File: config.mk
export PLATFORM = ihp-sg13g2
export DESIGN_NAME = seg7_scan_driver
export DESIGN_NICKNAME = d
export VERILOG_FILES = /design/src/rtl/seg7_scan_driver.sv
export SDC_FILE = /design/constraint.sdc
export NUM_CORES = 1
export LEC_CHECK = 0
export ABC_CLOCK_PERIOD_IN_PS = 1500
export BUFFER_PORTS_ARGS = -buffer_cell sg13g2_buf_1
export CORE_UTILIZATION = 52
export DETAILED_ROUTE_END_ITERATION = 6
export GPL_TIMING_DRIVEN = 0
export PLACE_DENSITY = 0.78
export SLEW_MARGIN = 20
export SYNTH_ARGS = -nofsm -noshare
export SYNTH_HDL_FRONTEND = slang
export SYNTH_SLANG_ARGS = --single-unit
File: constraint.sdc
create_clock -name i_clk -period 1.5 [get_ports i_clk]
set_clock_uncertainty 0.1 [all_clocks]
set_input_delay 0 -clock i_clk [delete_from_list [all_inputs] [get_ports i_clk]]
set_output_delay 0 -clock i_clk [all_outputs]
set_load 0.05 [all_outputs]
File: src/rtl/seg7_scan_driver.sv
// Multiplexed hex seven-segment driver: snapshots the nibble bus once per frame and scans one digit per slot.
// Each slot opens with a dead time so no two digits are ever visible back to back; outputs are registered.
module seg7_scan_driver #(
  parameter int DIGITS        = 4,
  parameter int FREQ          = 27_000_000,
  parameter int REFRESH_HZ    = 1000,
  parameter int DEAD_CYCLES   = 16,
  parameter int ACTIVE_LOW    = 0,
  parameter int BLANK_LEADING = 1
) (
  input  logic                  i_clk,
  input  logic                  i_rst,
  input  logic [4*DIGITS-1:0]   i_number,
  output logic [6:0]            o_seg,
  output logic [DIGITS-1:0]     o_digit_sel,
  output logic                  o_frame
);

  localparam int TICKS  = FREQ / REFRESH_HZ;
  localparam int TICK_W = (TICKS > 1) ? $clog2(TICKS) : 1;
  localparam int IDX_W  = (DIGITS > 1) ? $clog2(DIGITS) : 1;

  localparam logic [TICK_W-1:0] TICK_LAST = TICK_W'(TICKS - 1);
  localparam logic [TICK_W-1:0] DEAD_END  = TICK_W'(DEAD_CYCLES);
  localparam logic [IDX_W-1:0]  IDX_LAST  = IDX_W'(DIGITS - 1);
  localparam logic [6:0]        SEG_OFF   = (ACTIVE_LOW != 0) ? 7'h7F : 7'h00;
  localparam logic [DIGITS-1:0] SEL_OFF   = (ACTIVE_LOW != 0) ? {DIGITS{1'b1}} : {DIGITS{1'b0}};

  function automatic logic [6:0] hex_to_seg(input logic [3:0] nib);
    logic [6:0] seg;
    case (nib)
      4'h0: seg = 7'h3F;
      4'h1: seg = 7'h06;
      4'h2: seg = 7'h5B;
      4'h3: seg = 7'h4F;
      4'h4: seg = 7'h66;
      4'h5: seg = 7'h6D;
      4'h6: seg = 7'h7D;
      4'h7: seg = 7'h07;
      4'h8: seg = 7'h7F;
      4'h9: seg = 7'h6F;
      4'hA: seg = 7'h77;
      4'hB: seg = 7'h7C;
      4'hC: seg = 7'h39;
      4'hD: seg = 7'h5E;
      4'hE: seg = 7'h79;
      default: seg = 7'h71;
    endcase
    return seg;
  endfunction

  logic [TICK_W-1:0]   tick_q, tick_d;
  logic [IDX_W-1:0]    idx_q, idx_d;
  logic [4*DIGITS-1:0] snap_q, snap_d;
  logic [6:0]          seg_q, seg_d;
  logic [DIGITS-1:0]   sel_q, sel_d;
  logic                frame_q, frame_d;

  logic                scan_start;
  logic [3:0]          nibble;
  logic [DIGITS-1:0]   lead_zero;
  logic                run_zero;
  logic                digit_blank;
  logic                phase_on;
  logic [DIGITS-1:0]   sel_raw;
  logic [6:0]          seg_raw;

  always_comb begin
    scan_start = (tick_q == '0) && (idx_q == '0);

    tick_d = tick_q + 1'b1;
    idx_d  = idx_q;
    if (tick_q == TICK_LAST) begin
      tick_d = '0;
      idx_d  = (idx_q == IDX_LAST) ? '0 : idx_q + 1'b1;
    end

    snap_d = scan_start ? i_number : snap_q;

    // lead_zero[k]: nibbles k..DIGITS-1 of the snapshot are all zero
    lead_zero = '0;
    run_zero  = 1'b1;
    for (int k = DIGITS - 1; k >= 0; k--) begin
      run_zero     = run_zero && (snap_q[4*k +: 4] == 4'h0);
      lead_zero[k] = run_zero;
    end

    nibble      = snap_q[{idx_q, 2'b00} +: 4];
    digit_blank = (BLANK_LEADING != 0) && (idx_q != '0) && lead_zero[idx_q];
    phase_on    = (tick_q >= DEAD_END) && !digit_blank;

    sel_raw = '0;
    if (phase_on) begin
      sel_raw[idx_q] = 1'b1;
    end
    seg_raw = phase_on ? hex_to_seg(nibble) : 7'h00;

    sel_d   = sel_raw ^ SEL_OFF;
    seg_d   = seg_raw ^ SEG_OFF;
    frame_d = scan_start;
  end

  always_ff @(posedge i_clk) begin
    if (i_rst) begin
      tick_q  <= '0;
      idx_q   <= '0;
      snap_q  <= '0;
      seg_q   <= SEG_OFF;
      sel_q   <= SEL_OFF;
      frame_q <= 1'b0;
    end else begin
      tick_q  <= tick_d;
      idx_q   <= idx_d;
      snap_q  <= snap_d;
      seg_q   <= seg_d;
      sel_q   <= sel_d;
      frame_q <= frame_d;
    end
  end

  assign o_seg       = seg_q;
  assign o_digit_sel = sel_q;
  assign o_frame     = frame_q;

endmodule

==> results_dict.tcl, run 1 <==
set metrics [dict create \
    arrival_ps 1440 \
    tapCellCount 0 \
    slew_headroom_pct 89.6 \
    final_critical_path_setup_slack_ps 63.2 \
    cp_slowest_stage_delay_ps 200 \
    grt_pass1_wl_mm 11.1 \
    cts_inserted_buffers 9 \
    worst_hold_path_type "primary input to register" \
    fanout_violations 0 \
    finalWirelength_mm 6.94 \
    floorplan.io_pins 30 \
    drt_first_iter_violations 104 \
    die_h_um 123 \
    grt.overflow.total 0 \
    power.density_cell_area_nw_per_um2 475 \
    post-place-cells 289 \
    worstPathMaxFanout 8 \
    dpl_worst_slack_ps -563 \
    summed_instance_area_of_the_synthesized_netlist_um2 4020 \
    synth.yosys.seq_area_share_pct 54.9 \
    detailedPlacementHpwl_mm 4.72 \
    design_area_um2 5200 \
    synth_cell_types 29 \
    required_ps 1510 \
    detail_route.drc_violations 0 \
    p_leak_nw 159 \
    vias 1728 \
    postSynthRegisterBits 45 \
    hold_path_stages 3 \
    hold_viol_final 0 \
    critical_path.cell_chain "nor4_2 -> nand3_1 -> nor4_2 -> buf_2 -> buf_8 -> buf_8 -> mux2_1 -> nor2b_1" \
    maxClockFrequency_mhz 696 \
    drt-vias-per-instance 5.27 \
    finalPower_w 0.00247 \
    hold_path_startpoint "i_rst" \
    drv_cap 0 \
    cts_max_path_buffers 2 \
    post_dp_area_um2 4620 \
    synth_largest_type_area_fraction_pct 54.9 \
    largest_net_degree_at_the_start_of_global_routing 9 \
    cp-start-kind "register" \
    fp.dieArea_um2 15100 \
    timing.final.crit_period_ps 1440 \
    number_of_sinks_driven_by_the_clock_tree 45 \
    crit-reg2reg-capture "snap_q[11]$_SDFFE_PP0P_" \
    vias_in_the_first_global_route 1745 \
    fin_cells 328 \
    cell_chosen_for_the_clock_root "sg13g2_buf_4" \
    ff2ff_setup_slack_ps 60 \
    numPortBuffers 29 \
    timing.final.crit_share_pct 95.8 \
    clock_tree.htree_level_count 3 \
    area_growth_syn_to_layout_pct 29.4 \
    drtPass1Iterations 4 \
    timing_max_transition_violations_final 0 \
    synthCells 206 \
    globalRouteTotalUtil_pct 6.61 \
    worst_setup_path_startpoint "tick_q[7]$_SDFF_PP0_" \
    layout-drive-gt1-share_pct 11.6 \
    clock_latency_on_the_worst_skew_pair_ps 230 \
    ys.warnings.count 1 \
    std_cell_rows 22 \
    antenna_found_initial 0 \
    placeableCoreArea_um2 7260 \
    slowest_stage "sg13g2_dfrbpq_2" \
    synth_top_area_cell "sg13g2_dfrbpq_1" \
    timing.critical_path.to_type "register" \
    synth_area_leaders "sg13g2_dfrbpq_1 (55%), sg13g2_nor2_1 (4.3%), sg13g2_nor2b_1 (4.3%), sg13g2_mux2_1 (4.1%), sg13g2_mux4_1 (3.8%)" \
    worstSetupPathType "register to register" \
    rr_worst_depth 8 \
    layout.nets 345 \
    clk_pin_slew_worst_paths_ps 40 \
    vdd_ir_drop_max_mv 3.65 \
    worst-slew-pin-transition_ps 261 \
    crit_end "snap_q[11]$_SDFFE_PP0P_" \
    cts_tree "built" \
    ant_nets 0 \
    initial_core_util_pct 55.3 \
    setup_viol 0 \
    die_width_um 123 \
    drt-wirelength-per-cell_um 21.2 \
    worstReg2RegStart "tick_q[7]$_SDFF_PP0_" \
    antenna-diode-count 0 \
    syn-mean-instance-area_um2 19.5 \
    outcome "finished clean" \
    globalplace.congestion 0.486 \
]
-- state kept, by name, summed over array words and instances, names as in the netlist --
name,cells
idx_q,2
o_digit_sel,4
o_frame,1
o_seg,7
snap_q,16
tick_q,15
-- layer usage --
metal   vias up  GRT usage [%]  wire length, µm
Metal3       49           9.17             2680
Metal4        2              0              315
Metal2      736           18.5             3940
Metal1      941              -                -
Metal5        -              0                3
-- cells by family (layout without fill, tap and decap cells) --
group,Yosys count,count (layout),synth area share [%]
xor+xnor,16,16,5.78
other cells,1,45,0.181
flops,45,45,54.9
buf+inv,18,96,3.39
compound gates,13,13,3.21
mux,20,20,11.3
simple gates,93,93,21.3
-- worst min path at each step --
| stage | endpoint |
|---|---|
| 5_1_grt | idx_q[1]$_SDFFE_PP0P_ |
| 4_1_cts | idx_q[1]$_SDFFE_PP0P_ |
| 6_report | idx_q[1]$_SDFFE_PP0P_ |
| 2_1_floorplan | idx_q[1]$_SDFFE_PP0P_ |
| 3_3_place_gp | idx_q[1]$_SDFFE_PP0P_ |
| 3_5_place_dp | idx_q[1]$_SDFFE_PP0P_ |
-- what timing repair did --
item,4_1_cts,5_1_grt
setup buffers,3,7
endpoints found under the hold margin,21,0
pin swaps,2,4
setup endpoints to repair,35,33
resized for setup,9,12
hold buffers,17,0
-- power by group --
part | total, W | switching, W | internal [W]
Combinational | 0.000284 | 0.000114 | 0.000170
Sequential | 0.00171 | 0.0000295 | 0.00168
Clock | 0.000476 | 0.000250 | 0.000226
-- cells in the mapped netlist (all sizes together) --
master / instances
mux4: 4
nand2: 10
a21oi: 6
nor2b: 19
and3: 1
or4: 1
and4: 1
xor2: 10
o21ai: 5
and2: 2
buf: 10
xnor2: 6
or2: 1
nand4: 3
nand3: 7
a221oi: 2
nor3: 13
nand3b: 2
dfrbpq: 45
nor4: 7
nor2: 24
nand2b: 2
inv: 8
tiehi: 1
mux2: 16
-- cell usage in the layout, fill, tap and decap left out, types with 3 or more instances in the layout --
| cell type | netlist | final |
|---|---|---|
| sg13g2_nand4_1 | 3 | 3 |
| sg13g2_nand2_1 | 10 | 10 |
| sg13g2_buf_1 | 7 | 48 |
| sg13g2_o21ai_1 | 5 | 5 |
| sg13g2_nor4_1 | 4 | 3 |
| sg13g2_tiehi | 1 | 45 |
| sg13g2_buf_8 | 1 | 3 |
| sg13g2_a21oi_1 | 6 | 6 |
| sg13g2_nor4_2 | 3 | 4 |
| sg13g2_dfrbpq_1 | 45 | 41 |
| sg13g2_mux2_1 | 9 | 9 |
| sg13g2_nor2_1 | 24 | 24 |
| sg13g2_dlygate4sd3_1 | 0 | 17 |
| sg13g2_buf_2 | 2 | 6 |
| sg13g2_nand3_1 | 7 | 7 |
| sg13g2_xor2_1 | 10 | 10 |
| sg13g2_nor3_1 | 13 | 12 |
| sg13g2_xnor2_1 | 6 | 6 |
| sg13g2_mux2_2 | 7 | 7 |
| sg13g2_nor2b_1 | 19 | 19 |
| sg13g2_mux4_1 | 4 | 4 |
| sg13g2_buf_4 | 0 | 11 |
| sg13g2_inv_1 | 8 | 9 |
| sg13g2_dfrbpq_2 | 0 | 4 |
-- critical path, delay by kind of cell (launching register included) --
kind	cells	cell delay [ps]
simple gates	4	550
buf+inv	3	300
flops	1	200
mux	1	160
-- per-stage QoR --
stage / setup TNS [ps] / hold WS [ps] / util [%]
finish: 0 / 214 / 71.6
floorplan: 0 / -47.3 / -
detailed placement: -7820 / 86.4 / 63.6
global placement: -2200 / 84.5 / 62.6
global route: -66.1 / 201 / 71.6
CTS: 0 / 202 / 70.2
-- final cells by class --
class | count | area (µm²)
Clock buffer | 9 | 131
Multi-Input combinational cell | 142 | 1690
Timing Repair Buffer | 66 | 688
Fill cell | 328 | 2060
Sequential cell | 45 | 2210
Tie cell | 45 | 327
Inverter | 8 | 47.2
Buffer | 10 | 92.5
Clock inverter | 3 | 16.3
No activity file was read; power rests on OpenSTA's default activity.
==> run 2, diff against run 1 <==
CORE_ASPECT_RATIO = 1.75   (was not set)
REMOVE_ABC_BUFFERS = 1   (was not set)
==> run 2 against run 1 <==
  * First-iteration DRC count increased by 9.6%
  * Setup slack improved by 6.2 ps
  * Critical endpoint is now snap_q[2]$_SDFFE_PP0P_
  * Sequential power about the same
  * Global-route usage decreased by 0.56 points
  * Combinational power about the same
==> results_dict.tcl, run 2 (same netlist as run 1, synthesis figures left out) <==
set metrics [dict create \
    detail_route.drc_violations 0 \
    globalRouteTotalUtil_pct 6.06 \
    arrival_ps 1450 \
    clock_tree.htree_level_count 3 \
    floorplan.io_pins 30 \
    worst_hold_path_type "register to register" \
    hold_viol_final 0 \
    timing.critical_path.to_type "register" \
    worstSetupPathType "register to register" \
    die_h_um 151 \
    cell_chosen_for_the_clock_root "sg13g2_buf_4" \
    initial_core_util_pct 53.9 \
    wl_metal2_mm 3.73 \
    p_leak_nw 179 \
    setup_viol 0 \
    power.density_cell_area_nw_per_um2 482 \
    worst-slew-pin-transition_ps 246 \
    power.share.combinational_pct 11.4 \
    largest_register_ff_count 16 \
    crit_path_frequent_cell "sg13g2_nor4_2" \
    largest_register "snap_q" \
    required_ps 1510 \
    crit_buf_inv 2 \
    timing.final.crit_period_ps 1430 \
    clock_power_share_pct 19.4 \
    leading_cell_type_in_the_layout_fill_and_taps_excluded "sg13g2_buf_1" \
    drt-wirelength-per-cell_um 19.9 \
    placeableCoreArea_um2 7460 \
    fanout_violations 0 \
    drv_cap 0 \
    fp.dieArea_um2 15300 \
    area_growth_syn_to_layout_pct 27.1 \
    antenna-diode-count 0 \
    cpLargestDelayFamily "simple AND/OR/NAND/NOR gates" \
    worstPathMaxFanout 5 \
    layout.cells.most_common_list "sg13g2_buf_1 (46), sg13g2_tiehi (45), sg13g2_dfrbpq_1 (42), sg13g2_nor2_1 (24), sg13g2_nor2b_1 (19)" \
    internal-power_w 0.00207 \
    timing_max_transition_violations_final 0 \
    globalplace.congestion 0.470 \
    power.share.switching_pct 15.8 \
    finalPower_w 0.00246 \
    clk_pin_slew_worst_paths_ps 40 \
    cts_tree "built" \
    vias 1719 \
    vdd_ir_drop_max_mv 6.16 \
    routed-wl-metal3_mm 2.39 \
    ant_nets 0 \
    numPortBuffers 29 \
    cp-start-kind "register" \
    routed_length_on_metal4_um 276 \
    critical_path.cell_chain "nor4_2 -> nand3_1 -> nor4_2 -> buf_8 -> buf_2 -> mux2_2 -> nor2b_1" \
    seq_power_share_pct 69.2 \
    finalWirelength_mm 6.40 \
    slew_headroom_pct 90.2 \
    core_util_final_pct 68.5 \
    layout.nets 339 \
    grt_pass1_wl_mm 10.5 \
    tapCellCount 0 \
    vias_in_the_first_global_route 1760 \
    outcome "finished clean" \
    layout-drive-gt1-share_pct 9.32 \
    number_of_sinks_driven_by_the_clock_tree 45 \
    maxClockFrequency_mhz 699 \
    largest_net_degree_at_the_start_of_global_routing 9 \
    drt_first_iter_violations 114 \
    cts_max_path_buffers 2 \
    drt-vias-per-instance 5.34 \
    timing.final.crit_share_pct 95.4 \
    cts_inserted_buffers 9 \
    power.net_switching_w 0.000388 \
    antenna_found_initial 0 \
    slowest_stage "sg13g2_dfrbpq_2" \
    grt.overflow.total 0 \
    detailedPlacementHpwl_mm 4.79 \
    drtPass1Iterations 4 \
    clock_latency_on_the_worst_skew_pair_ps 230 \
    cp_slowest_stage_delay_ps 200 \
    die_width_um 101 \
    std_cell_rows 30 \
]
[run 2: tightest hold or removal path: stages, from the launching register on]
cell	delay, ps
sg13g2_dfrbpq_2	200
sg13g2_xnor2_1	80
sg13g2_nor2_1	30
[run 2: metal layers]
| metal | global-route usage, % | up-vias | share of wire, % |
|---|---|---|---|
| Metal4 | 0.282 | 0 | 4.3 |
| Metal5 | 0 | - | 0 |
| Metal3 | 7.95 | 44 | 37 |
| Metal1 | - | 934 | - |
| Metal2 | 17.3 | 741 | 58 |
[run 2: final cells by class]
class / instances / area (µm²)
fill: 336 / 2350
tie: 45 / 327
clock inverter: 3 / 16.3
clock buffer: 9 / 131
inverter: 8 / 43.5
sequential: 45 / 2210
timing repair buffer: 70 / 704
multi-input combinational: 142 / 1680
[run 2: timing repair]
action	CTS	global route
setup buffers	2	7
gates resized for setup	6	8
pin swaps	2	4
endpoints found under the setup margin	17	12
hold endpoints to repair	16	0
hold buffers	17	0
[run 2: per-stage QoR]
step | hold WS [ps] | std cells | setup slack [ps] | setup TNS, ps | area (µm²)
3_5_place_dp | 158 | 284 | -370 | -3400 | 4570
5_1_grt | 262 | 322 | -1.59 | -1.59 | 5110
2_1_floorplan | -47.3 | 240 | -163 | -2410 | 4250
6_report | 247 | 322 | 69.4 | 0 | 5110
4_1_cts | 247 | 315 | 6.23 | 0 | 5030
3_3_place_gp | 155 | 269 | -501 | -8470 | 4460
[run 2: power by group through the flow]
stage	combinational (W)	sequential (W)	clock, W
4_1_cts	0.000258	0.00170	0.000497
6_report	0.000281	0.00170	0.000477
3_3_place_gp	0.000209	0.00172	0
3_5_place_dp	0.000223	0.00172	0
5_1_grt	0.000303	0.00171	0.000539
2_1_floorplan	0.000170	0.00172	0
[run 2: path summary, 6_finish.rpt]
kind                   startpoint                endpoint  slack [ps]  cells past startpoint
max reg2reg  tick_q[7]$_SDFF_PP0_  snap_q[2]$_SDFFE_PP0P_          70                      7
min reg2reg  tick_q[7]$_SDFF_PP0_    tick_q[7]$_SDFF_PP0_         250                      2
min          tick_q[7]$_SDFF_PP0_    tick_q[7]$_SDFF_PP0_         250                      2
max          tick_q[7]$_SDFF_PP0_  snap_q[2]$_SDFFE_PP0P_          70                      7
